## src/rtl/idli_utx_m.sv

```systemverilog
// UART transmitter: pairs flagged execute-stage nibbles into bytes, queues them
// in a small FIFO and serialises each byte 8N1, LSB first, on a registered line.
module idli_utx_m #(
    parameter int DIV   = 16,
    parameter int DEPTH = 4
) (
    input  logic       i_utx_gck,
    input  logic       i_utx_rst,
    input  logic [3:0] i_utx_data,
    input  logic       i_utx_vld,
    output logic       o_utx_full,
    output logic       o_utx_busy,
    output logic       o_utx_ovf,
    output logic       o_utx_tx
);

    localparam int AW = $clog2(DEPTH);
    localparam int CW = AW + 1;
    localparam int BW = $clog2(DIV);

    localparam logic [CW-1:0] DEPTH_C   = CW'(DEPTH);
    localparam logic [BW-1:0] BAUD_LAST = BW'(DIV - 1);

    localparam logic [1:0] ST_IDLE  = 2'd0;
    localparam logic [1:0] ST_START = 2'd1;
    localparam logic [1:0] ST_DATA  = 2'd2;
    localparam logic [1:0] ST_STOP  = 2'd3;

    logic [1:0]    state;
    logic [BW-1:0] baud;
    logic [2:0]    bit_idx;
    logic          half;
    logic [3:0]    lo_nib;
    logic [CW-1:0] count;
    logic [AW-1:0] wr_ptr;
    logic [AW-1:0] rd_ptr;
    logic [7:0]    mem [DEPTH];
    logic [7:0]    shift;
    logic          ovf;
    logic          tx;

    logic       push;
    logic       push_ok;
    logic       pop;
    logic       baud_done;
    logic [7:0] byte_in;

    assign push      = i_utx_vld && half;
    assign push_ok   = push && (count != DEPTH_C);
    assign pop       = (state == ST_IDLE) && (count != '0);
    assign baud_done = (baud == BAUD_LAST);
    assign byte_in   = {i_utx_data, lo_nib};

    assign o_utx_full = (count == DEPTH_C);
    assign o_utx_busy = (state != ST_IDLE) || (count != '0);
    assign o_utx_ovf  = ovf;
    assign o_utx_tx   = tx;

    // Pairing, FIFO bookkeeping and the serialiser share one control register set.
    always_ff @(posedge i_utx_gck) begin
        if (i_utx_rst) begin
            half    <= 1'b0;
            count   <= '0;
            wr_ptr  <= '0;
            rd_ptr  <= '0;
            ovf     <= 1'b0;
            state   <= ST_IDLE;
            baud    <= '0;
            bit_idx <= '0;
            tx      <= 1'b1;
        end else begin
            if (i_utx_vld)
                half <= ~half;
            if (push_ok)
                wr_ptr <= wr_ptr + 1'b1;
            if (push && !push_ok)
                ovf <= 1'b1;
            if (pop)
                rd_ptr <= rd_ptr + 1'b1;

            case ({push_ok, pop})
                2'b10:   count <= count + 1'b1;
                2'b01:   count <= count - 1'b1;
                default: count <= count;
            endcase

            case (state)
                ST_IDLE: begin
                    tx <= 1'b1;
                    if (pop) begin
                        state <= ST_START;
                        baud  <= '0;
                        tx    <= 1'b0;
                    end
                end
                ST_START: begin
                    if (baud_done) begin
                        baud    <= '0;
                        bit_idx <= '0;
                        state   <= ST_DATA;
                        tx      <= shift[0];
                    end else begin
                        baud <= baud + 1'b1;
                    end
                end
                ST_DATA: begin
                    if (baud_done) begin
                        baud <= '0;
                        if (bit_idx == 3'd7) begin
                            state <= ST_STOP;
                            tx    <= 1'b1;
                        end else begin
                            bit_idx <= bit_idx + 3'd1;
                            tx      <= shift[bit_idx + 3'd1];
                        end
                    end else begin
                        baud <= baud + 1'b1;
                    end
                end
                ST_STOP: begin
                    if (baud_done) begin
                        baud  <= '0;
                        state <= ST_IDLE;
                        tx    <= 1'b1;
                    end else begin
                        baud <= baud + 1'b1;
                    end
                end
                default: begin
                    state <= ST_IDLE;
                    baud  <= '0;
                    tx    <= 1'b1;
                end
            endcase
        end
    end

    // Payload storage needs no reset; it is only read behind valid control state.
    always_ff @(posedge i_utx_gck) begin
        if (i_utx_vld && !half)
            lo_nib <= i_utx_data;
        if (push_ok)
            mem[wr_ptr] <= byte_in;
        if (pop)
            shift <= mem[rd_ptr];
    end

endmodule

```

## config.mk

```make
export PLATFORM = asap7
export DESIGN_NAME = idli_utx_m
export DESIGN_NICKNAME = d
export VERILOG_FILES = /design/src/rtl/idli_utx_m.sv
export SDC_FILE = /design/constraint.sdc
export NUM_CORES = 1
export LEC_CHECK = 0
export ABC_AREA = 1
export BUFFER_PORTS_ARGS = -buffer_cell BUFx2_ASAP7_75t_R
export CAP_MARGIN = 20
export CORE_ASPECT_RATIO = 1.1
export CORE_MARGIN = 1
export CORE_UTILIZATION = 40
export CORNER = TC
export DETAILED_ROUTE_END_ITERATION = 8
export GPL_TIMING_DRIVEN = 1
export PLACE_DENSITY = 0.68
export SLEW_MARGIN = 30
export SYNTH_ARGS = -nofsm -noshare
export SYNTH_HDL_FRONTEND = slang
export SYNTH_SLANG_ARGS = --single-unit
```

## constraint.sdc

```tcl
# times in ps, capacitances in fF
create_clock -name i_utx_gck -period 345 [get_ports i_utx_gck]
set_clock_uncertainty 20 [all_clocks]
set_input_delay 17.25 -clock i_utx_gck [delete_from_list [all_inputs] [get_ports i_utx_gck]]
set_output_delay 17.25 -clock i_utx_gck [all_outputs]
set_load 0.5 [all_outputs]
```

# Word level (Yosys, flattened, before mapping)
# Memories as Yosys holds them, arrays and structs flattened. A register that Yosys moved wholly into a read port is not among the register bits.
# Index checks and enable logic that the tools add are counted.
dict set report word_totals {
  ff_bits 23
  ram_bits 32
  output_inout_bits 4
  n_memories 1
  elab_cells 75
  inputBits 7
}
# name words width rd rd_clocked_by_memory_dff wr line_no
set mem_list {}
lappend mem_list {mem 4 8 1 1 1 37} ;# logic [7:0] mem [DEPTH];
dict set report classes {
  n_eq_ne 15
  bitwise_logic 1
  muxes 24
  magnitude_cmp 1
  addsub 6
  reduce_logical 17
}
# operator count
set op_table {}
lappend op_table {{$ne A2 B2 Y1 const B} 6}
lappend op_table {{$pmux W3 S2} 2}
lappend op_table {{$mux W2} 5}
lappend op_table {{$mux W3} 3}
lappend op_table {{$mux W1} 8}
lappend op_table {{$mux W4} 2}
lappend op_table {{$pmux W2 S4} 1}
lappend op_table {{$pmux W4 S2} 1}
lappend op_table {{$add A3 B1 Y3 const B} 2}
lappend op_table {{$eq A2 B2 Y1 const B} 3}
lappend op_table {{$eq A3 B3 Y1 const B} 2}
lappend op_table {{$reduce_bool A2 Y1} 3}
lappend op_table {{$logic_and A1 B1 Y1} 5}
lappend op_table {{$reduce_and A5 Y1} 1}
lappend op_table {{$add A2 B1 Y2 const B} 2}
lappend op_table {{$add A4 B1 Y4 const B} 1}
lappend op_table {{$eq A2 B1 Y1 const B} 2}
lappend op_table {{$eq A4 B4 Y1 const B} 1}
lappend op_table {{$lt A3 B4 Y1 const B} 1}
lappend op_table {{$pmux W1 S4} 1}
lappend op_table {{$reduce_and A4 Y1} 1}
lappend op_table {{$bmux W1 S3} 1}
lappend op_table {{$ne A3 B3 Y1 const B} 1}
lappend op_table {{$reduce_and A3 Y1} 1}
lappend op_table {{7 further kinds} 8}

# Logic depth before layout (Yosys ltp)
# Gate-level depths: netlist (run 1).
dict set report depth {
  depth_word 6
  ltp_mapped 9
}

# Least setup slack after synthesis (run 1)
# OpenSTA, ideal clock, no wires.
dict set report synth_path {
  path_kind {register to register}
  from {reg count[0]}
  to {mem mem[3][7]}
  arrival_ps 239.8
  setup_time_ps 17.5
  path_slack_ps 67.7
  required_ps 307.5
  n_path_buf 3
  path_stages_with_launch 9
  cell_sequence {DFFHQNx1 > AND2x4 > AO21x1 > BUFx6f > OR3x1 > BUFx6f > BUFx12f > NAND2x2 > OA21x2}
}
dict set report synth_between {
  elab_chain_len 4
}
# element line_no
set synth_lines {}
lappend synth_lines {{from (decl)} 34} ;# logic [CW-1:0] count;
lappend synth_lines {{from (signal assigned)} 82} ;# 2'b10: count <= count + 1'b1;
lappend synth_lines {{from (signal assigned)} 83} ;# 2'b01: count <= count - 1'b1;
lappend synth_lines {{from (signal assigned)} 84} ;# default: count <= count;
lappend synth_lines {{$ne A3 B3 Y1} 49} ;# assign push_ok = push && (count != DEPTH_C);
lappend synth_lines {{$logic_and A1 B1 Y1} 49}
lappend synth_lines {{$mux W1} 142} ;# if (push_ok)
lappend synth_lines {{$mux W1 (implied by the code)} 143} ;# mem[wr_ptr] <= byte_in;
lappend synth_lines {{to (decl)} 37}
# Every way passes these cells.

# Worst setup path in the final report (run 1)
dict set report layout_path {
  from {reg state[0]}
  to {out o_utx_busy}
}
dict set report layout_between {
  elab_chain_len 2
}
# element line_no
set layout_lines {}
lappend layout_lines {{from (decl)} 29} ;# logic [1:0] state;
lappend layout_lines {{from (signal assigned)} 67} ;# state <= ST_IDLE;
lappend layout_lines {{from (signal assigned)} 91} ;# state <= ST_START;
lappend layout_lines {{from (signal assigned)} 100} ;# state <= ST_DATA;
lappend layout_lines {{$reduce_bool A2 Y1} 55} ;# assign o_utx_busy = (state != ST_IDLE) || (count != '0);
lappend layout_lines {{$logic_or A1 B1 Y1} 55}
lappend layout_lines {{to (decl)} 12} ;# output logic o_utx_busy,
# Every way passes these cells.

==> results of run 1 <==
==> placed cells by master, fill, tap and decap left out, types with 2 or more instances in the layout <==
cell type	netlist	final
DFFHQNx1	63	63
NAND2x1	46	46
INVx1	42	42
AO21x1	41	41
NOR2x1	40	40
OA21x2	36	36
BUFx2	6	33
AND2x2	9	9
BUFx4	0	9
OAI21x1	7	7
OR3x1	7	7
AOI21x1	7	7
AND3x1	6	6
AO221x1	6	6
BUFx3	1	6
BUFx10	0	4
INVx2	3	3
OA211x2	2	2
XNOR2x2	2	2
INVx3	0	2
==> synthesized netlist by cell type <==
library cell	number
DFFHQNx1	63
NAND2x1	46
INVx1	42
AO21x1	41
NOR2x1	40
OA21x2	36
AND2x2	9
AOI21x1	7
OAI21x1	7
OR3x1	7
AND3x1	6
AO221x1	6
BUFx2	6
BUFx6f	5
BUFx12f	4
INVx2	3
OA211x2	2
XNOR2x2	2
AND2x4	1
AO32x1	1
AOI211x1	1
AOI221x1	1
BUFx3	1
NAND2x2	1
OAI22x1	1
OR2x4	1
OR4x1	1
==> flip-flops by register name, summed over array words and instances, names as in the netlist <==
signal / count
half: 1
wr_ptr: 2
baud: 4
count: 3
shift: 8
mem: 32
o_utx_ovf: 1
o_utx_tx: 1
bit_idx: 3
rd_ptr: 2
lo_nib: 4
state: 2
==> critical path: cells and delay by family, from the launching register on <==
| kind | cells | cell delay, ps |
|---|---|---|
| DFF | 1 | 75 |
| and+or+nand+nor | 3 | 79 |
| buffers and inverters | 3 | 64 |
==> cell type report <==
class	instances	area share [%]
clock buffer	14	4.44
multi-input combinational	217	42.8
inverter	45	4.12
clock inverter	2	0.298
sequential	63	37.6
tap	80	4.77
timing repair buffer	39	5.99
==> metal layers <==
| metal | vias up | routed length, um | share of wire (%) | track usage, % |
|---|---|---|---|---|
| M7 | - | 0 | 0 | 0 |
| M6 | 0 | 0 | 0 | 0 |
| M5 | 0 | 17 | 2.7 | 2.48 |
| M4 | 16 | 27 | 4.3 | 1.64 |
| M3 | 71 | 308 | 49 | 10.9 |
| M2 | 1402 | 279 | 44 | 12.4 |
| M1 | 1171 | - | - | - |
==> worst paths after layout <==
kind | to | slack [ps] | depth (start not counted)
worst min-delay path | o_utx_ovf | 5 | 5
worst max register to register | count[2] | 34 | 6
worst min register to register | shift[7] | 34 | 1
worst max-delay path | o_utx_busy | 27 | 6
==> cells by family (layout without fill, tap and decap cells) <==
| logic type | after synthesis | count (layout) | synth area share (%) |
|---|---|---|---|
| AND/OR/NAND/NOR | 112 | 112 | 22.8 |
| AO/OA/AOI/OAI | 103 | 103 | 24.4 |
| flip-flops | 63 | 63 | 42.1 |
| buffers and inverters | 61 | 100 | 9.90 |
| XOR/XNOR | 2 | 2 | 0.736 |
==> what timing repair did <==
| item | 4_1_cts | 5_1_grt |
|---|---|---|
| gates resized for setup | 0 | 0 |
| hold buffers | 23 | 0 |
| endpoints found under the hold margin | 29 | 0 |
==> power groups by stage <==
stage / combinational, mW / clock (mW) / sequential, mW
6_report: 0.250 / 0.206 / 0.326
2_1_floorplan: 0.226 / 0 / 0.331
4_1_cts: 0.252 / 0.209 / 0.327
5_1_grt: 0.265 / 0.216 / 0.329
3_5_place_dp: 0.246 / 0 / 0.335
3_3_place_gp: 0.244 / 0 / 0.335
==> stage by stage <==
step                      setup slack [ps]  instance area, sq um  hold WS [ps]
after floorplan                       67.7                  43.6          5.45
after global placement                42.2                  44.9          26.4
after detailed placement              39.8                  44.9          27.4
after CTS                             24.8                  48.9          2.92
after global routing                  12.1                  48.9          3.76
final                                 26.9                  48.9          4.94
==> impl_metrics.toml, run 1 <==
[critical_path]
critPathSlowestCell = "DFFHQNx1"
path_max_fanout = 5
crit_path_start_kind = "flip-flop"
timing.critical_path.mode_cell = "NAND2x1"
timing.rr.start = "state[0]"
crit_type = "flip-flop to output port"
cp.arrival_ps = 281
required_ps = 308
cp-end-kind = "output port"
cp-startpoint = "state[0]"
crit_chain = "NAND2x1 -> INVx1 -> NAND2x1 -> NOR2x1 -> INVx2 -> BUFx2"
slowest_delay_ps = 75

[finish]
fillers = 558
drive_gt1_share_pct = 28.9
fin_util_pct = 45.8
diodes = 0
fin_cells = 460
layout.nets = 382
register_area_sq_um = 18.4
multiInputGateArea_sq_um = 20.9
area_growth_pct = 12.1

[logic_synthesis]
syn_area_sq_um = 43.6
ys_types = 27
yosysTopAreaCell = "DFFHQNx1"
synthCells = 341
syn-num-nets = 348
synth_top_area_share_pct = 42.1
synth_seq_cells = 63
synth.yosys.warnings = 1
synth_area_per_cell_sq_um = 0.128
seq_area_frac_synth_pct = 42.1
synth_area_leaders = "DFFHQNx1 (42%), NAND2x1 (9.2%), OA21x2 (8.4%), AO21x1 (8.2%), NOR2x1 (8.0%)"

[routing]
viasPerCell = 5.78
ant_nets = 0
drc_errors = 0
routedWlPerCell_um = 1.37
drtPass1Iterations = 4
drt_iter0_markers = 61
via_count = 2660
drt_wl_total_um = 632

[global_route]
grt_pass1_wl_um = 1110
grt_usage_pct = 5.58
grt_pass1_vias = 2567
grt_overflow = 0
grt_max_degree = 26

[floorplan]
die_h_um = 13.0
ios = 11
core_area_sq_um = 107
floorplan.initialDensity_pct = 40.9
die_x_um = 12.0
dieArea_sq_um = 155
rows = 40

[pwr]
power.share.switching_pct = 30.8
p_switching_mw = 0.241
power_frac_seq_pct = 41.7
total_power_mw = 0.782
combPwrFrac_pct = 32.0
peakVddDrop_mv = 4.73
p_int_mw = 0.541
power_density_mw_per_mm2 = 16000
p_leak_nw = 43.0
clkPwrFrac_pct = 26.3

[sta]
setup-tns-final_ps = 0
grt_setup_unrepaired = "false"
timing.final.max_slew_violations = 0
timing.fmax_mhz = 3140
post-route-period-util_pct = 92.2
finalHoldViolCount = 0
max_slew.worst_pin.slew_ps = 138
relSlewSlack_pct = 56.8
finalSetupViolations = 0
period_minus_slack_ps = 318

[placed_design]
place_congestion = 0.515
dp_cells = 421
port_buffers = 10
place_hpwl_um = 446

[clocking]
cts_made_buffers = 9
clock_path_buffers = 2
cts_sinks = 63
h-tree-depth = 3
cts_tree = "done"
clkTransAtPathRegs_ps = 21
cts_root_buf = "BUFx4"
post-cts-setup-buffers = 0
clk_latency_ps = 63

[worst_hold_path]
hp-class = "input port to flip-flop"
hold_path_startpoint = "i_utx_vld"

[run]
max-cap-violations = 0

[run_status]
outcome = "completed"
No activity file was read; power rests on OpenSTA's default activity.
==> inputs of run 2 (changes only) <==
- CELL_PAD_IN_SITES_DETAIL_PLACEMENT: default -> 1
- CELL_PAD_IN_SITES_GLOBAL_PLACEMENT: default -> 1
- PLACE_DENSITY: 0.68 -> 0.78
==> impl_metrics.toml, run 2 (synthesis results as in run 1) <==
[sta]
max_slew.worst_pin.slew_ps = 149
finalHoldViolCount = 0
timing.final.max_slew_violations = 0
setup-tns-final_ps = 0
timing.fmax_mhz = 3130
grt_setup_unrepaired = "false"
post-route-period-util_pct = 92.6
relSlewSlack_pct = 53.4
period_minus_slack_ps = 319
finalSetupViolations = 0

[clocking]
clk_latency_ps = 62
cts_made_buffers = 9
clock_path_buffers = 2
cts_sinks = 63
clkTransAtPathRegs_ps = 22
cts_root_buf = "BUFx4"
cts_tree = "done"
h-tree-depth = 3

[routing]
viasPerCell = 5.98
m3_length_um = 352
ant_nets = 0
via_count = 2751
drt_wl_total_um = 712
drt_iter0_markers = 82
m4_length_um = 23
routedWlPerCell_um = 1.55
m2_length_um = 314
drc_errors = 0
drtPass1Iterations = 4

[worst_hold_path]
hold_depth = 5
hp-class = "input port to flip-flop"
hold_path_startpoint = "i_utx_vld"
hold_end = "o_utx_ovf"

[global_route]
grt_usage_pct = 6.31
grt_pass1_vias = 2761
grt_pass1_wl_um = 1230
grt_max_degree = 26
grt_overflow = 0

[finish]
area_growth_pct = 12.1
fin_cells = 460
fillers = 701
final_cell_mix = "DFFHQNx1 (63), NAND2x1 (46), INVx1 (42), AO21x1 (41), NOR2x1 (40)"
design_area_sq_um = 48.9
largest_reg_flops = 32
regMostFlops = "mem"
drive_gt1_share_pct = 28.9
layout.nets = 382
reg_top3 = "mem: 32 flops, shift: 8 flops"
final_common_cell = "DFFHQNx1"
diodes = 0

[critical_path]
required_ps = 375
crit_type = "flip-flop to flip-flop"
path_max_fanout = 10
timing.rr.start = "state[0]"
crit_path_start_kind = "flip-flop"
cp.arrival_ps = 350
r2r_cells = 6
r2r_slack_ps = 26
cp-end-kind = "flip-flop"
r2r-end = "count[2]"

[floorplan]
core_area_sq_um = 107
ios = 11
floorplan.initialDensity_pct = 40.9
rows = 40
dieArea_sq_um = 155
die_h_um = 13.0
die_x_um = 12.0

[pwr]
p_leak_nw = 43.0
peakVddDrop_mv = 4.51
power_density_mw_per_mm2 = 16100
total_power_mw = 0.787

[placed_design]
port_buffers = 10
place_hpwl_um = 500
place_congestion = 0.530
dp_cells = 421
place_area_sq_um = 44.9

[run]
max-cap-violations = 0

[run_status]
outcome = "completed"
## run 2: how the worst max path moves through the flow
stage	from	to
after floorplan	count[0]	mem[3][7]
after global placement	state[0]	rd_ptr[0]
after detailed placement	state[0]	rd_ptr[0]
after CTS	state[0]	o_utx_busy
after global routing	state[0]	o_utx_busy
final	state[0]	count[2]
## run 2: what timing repair did
action | CTS | global route
hold buffers | 23 | 0
endpoints found under the hold margin | 29 | 0
resized for setup | 0 | 0
setup buffers | 0 | 0
## run 2: where the power goes
part / internal [mW] / switching (mW)
Clock: 0.126 / 0.0823
Combinational: 0.124 / 0.128
Sequential: 0.291 / 0.0351
Total: 0.541 / 0.246
## run 2: worst max-delay path, cell delays in order (launching register included)
cell and delay, ps:
DFFHQNx1 75, NAND2x1 31, AO21x1 56, INVx2 42
OR4x1 47, AOI21x1 13, BUFx2 21
## run 2: layout make-up
cell class	instances	area [sq um]	area share (%)
multi-input cells	217	20.9	42.8
flip-flops and latches	63	18.4	37.6
repair buffers	39	2.93	5.99
well taps	80	2.33	4.77
clock buffers	14	2.17	4.44
inverters	45	2.01	4.12
clock inverters	2	0.146	0.298
## run 2: metrics by stage
stage          worst slack, ps  util (%)  hold WS [ps]
2_1_floorplan             67.7         -          5.45
3_3_place_gp              40.8      42.1          26.9
5_1_grt                   8.46      45.8          4.69
6_report                  25.7      45.8          5.74
4_1_cts                   21.3      45.8          3.78
3_5_place_dp              42.3      42.1          26.5
## run 2: routing by layer
metal  GRT usage (%)  vias up  share of wire, %
M7                 0        -                 0
M6                 0        0                 0
M5              3.07        0               3.1
M4              1.46       21               3.2
M3              12.5       52                49
M2              14.0     1507                44
M1                 -     1171                 -
==> inputs of run 3 (changes only) <==
- CTS_BUF_LIST: default -> BUFx16f_ASAP7_75t_R
==> impl_metrics.toml, run 3 (synthesis results as in run 1) <==
[clocking]
cts_made_buffers = 9
cts_sinks = 63
cts_tree = "done"
clkTransAtPathRegs_ps = 10
clk_latency_ps = 48
cts_root_buf = "BUFx16f"
h-tree-depth = 3
cts_resized = 0
clock_path_buffers = 2

[critical_path]
r2r_cells = 7
timing.rr.start = "count[0]"
crit_type = "flip-flop to flip-flop"
crit_path_start_kind = "flip-flop"
path_max_fanout = 17
required_ps = 358
cp-end-kind = "flip-flop"
r2r_slack_ps = 42
cp.arrival_ps = 316
r2r-end = "mem[3][6]"

[global_route]
grt_pass1_wl_um = 1230
grt_pass1_vias = 2678
grt_usage_pct = 6.30
grt_max_degree = 26
grt_overflow = 0

[worst_hold_path]
hold_path_startpoint = "i_utx_rst"
hold_end = "bit_idx[1]"
hold_depth = 4
hp-class = "input port to flip-flop"

[sta]
finalSetupViolations = 0
setup_ws_ps = 42.1
relSlewSlack_pct = 54.3
post-route-period-util_pct = 87.8
grt_setup_unrepaired = "false"
finalHoldViolCount = 0
whs_ps = 3.73
timing.final.max_slew_violations = 0
timing.fmax_mhz = 3300
max_slew.worst_pin.slew_ps = 146
period_minus_slack_ps = 303
setup-tns-final_ps = 0

[routing]
m4_length_um = 28
via_count = 2681
routedWlPerCell_um = 1.59
drc_errors = 0
drt_wl_total_um = 712
drt_iter0_markers = 51
drtPass1Iterations = 4
m2_length_um = 306
routed.top_layer = "M5"
viasPerCell = 5.97
m3_length_um = 356
ant_nets = 0

[finish]
regMostFlops = "mem"
drive_gt1_share_pct = 26.8
reg_top3 = "mem: 32 flops, shift: 8 flops"
design_area_sq_um = 49.4
diodes = 0
final_cell_mix = "DFFHQNx1 (63), NAND2x1 (46), INVx1 (42), AO21x1 (41), NOR2x1 (40)"
fillers = 686
layout.nets = 371
fin_util_pct = 46.2
fin_cells = 449
largest_reg_flops = 32
area_growth_pct = 13.2
final_common_cell = "DFFHQNx1"

[floorplan]
rows = 40
dieArea_sq_um = 155
floorplan.initialDensity_pct = 40.9
core_area_sq_um = 107
die_h_um = 13.0
ios = 11
die_x_um = 12.0

[pwr]
power_density_mw_per_mm2 = 18000
total_power_mw = 0.887
p_leak_nw = 44.5
peakVddDrop_mv = 4.92

[run]
max-cap-violations = 0

[placed_design]
pre_cts_ws_ps = 42.3
place_area_sq_um = 44.9
port_buffers = 10
place_congestion = 0.530
place_hpwl_um = 500
dp_cells = 421

[run_status]
outcome = "completed"
[run 3: per-layer routing]
metal | vias up | global-route usage (%)
M2 | 1448 | 14.0
M5 | 0 | 2.91
M7 | - | 0
M6 | 0 | 0
M3 | 69 | 12.4
M4 | 15 | 1.64
M1 | 1149 | -
[run 3: worst max-delay path, cell delays in order (launching register included)]
cell and delay, ps:
DFFHQNx1 64, AND2x4 33, AO21x1 30, BUFx3 29, OR3x1 29, BUFx3 33, NAND2x1 20, OA21x2 23
[run 3: what timing repair did]
action	CTS	global route
setup buffers	0	0
hold buffers	12	0
endpoints found under the hold margin	28	0
[run 3: area by class of cell]
cell class	instances	area [sq um]	share of cell area, %
clock buffer	10	3.21	6.50
tap	80	2.33	4.73
timing repair buffer	28	2.13	4.31
clock inverter	6	0.379	0.768
multi-input combinational	217	20.9	42.4
sequential	63	18.4	37.2
inverter	45	2.01	4.08
[run 3: power by group]
part	switching [mW]	total [mW]	internal (mW)
Sequential	0.0355	0.331	0.296
Combinational	0.129	0.250	0.121
Clock	0.102	0.305	0.203
Total	0.267	0.887	0.620
[run 3: worst max-delay path by stage]
stage,slack [ps],end,from
4_1_cts,42,o_utx_busy,state[0]
3_5_place_dp,42,rd_ptr[0],state[0]
3_3_place_gp,41,rd_ptr[0],state[0]
5_1_grt,31,o_utx_busy,state[0]
6_report,42,mem[3][6],count[0]
2_1_floorplan,68,mem[3][7],count[0]
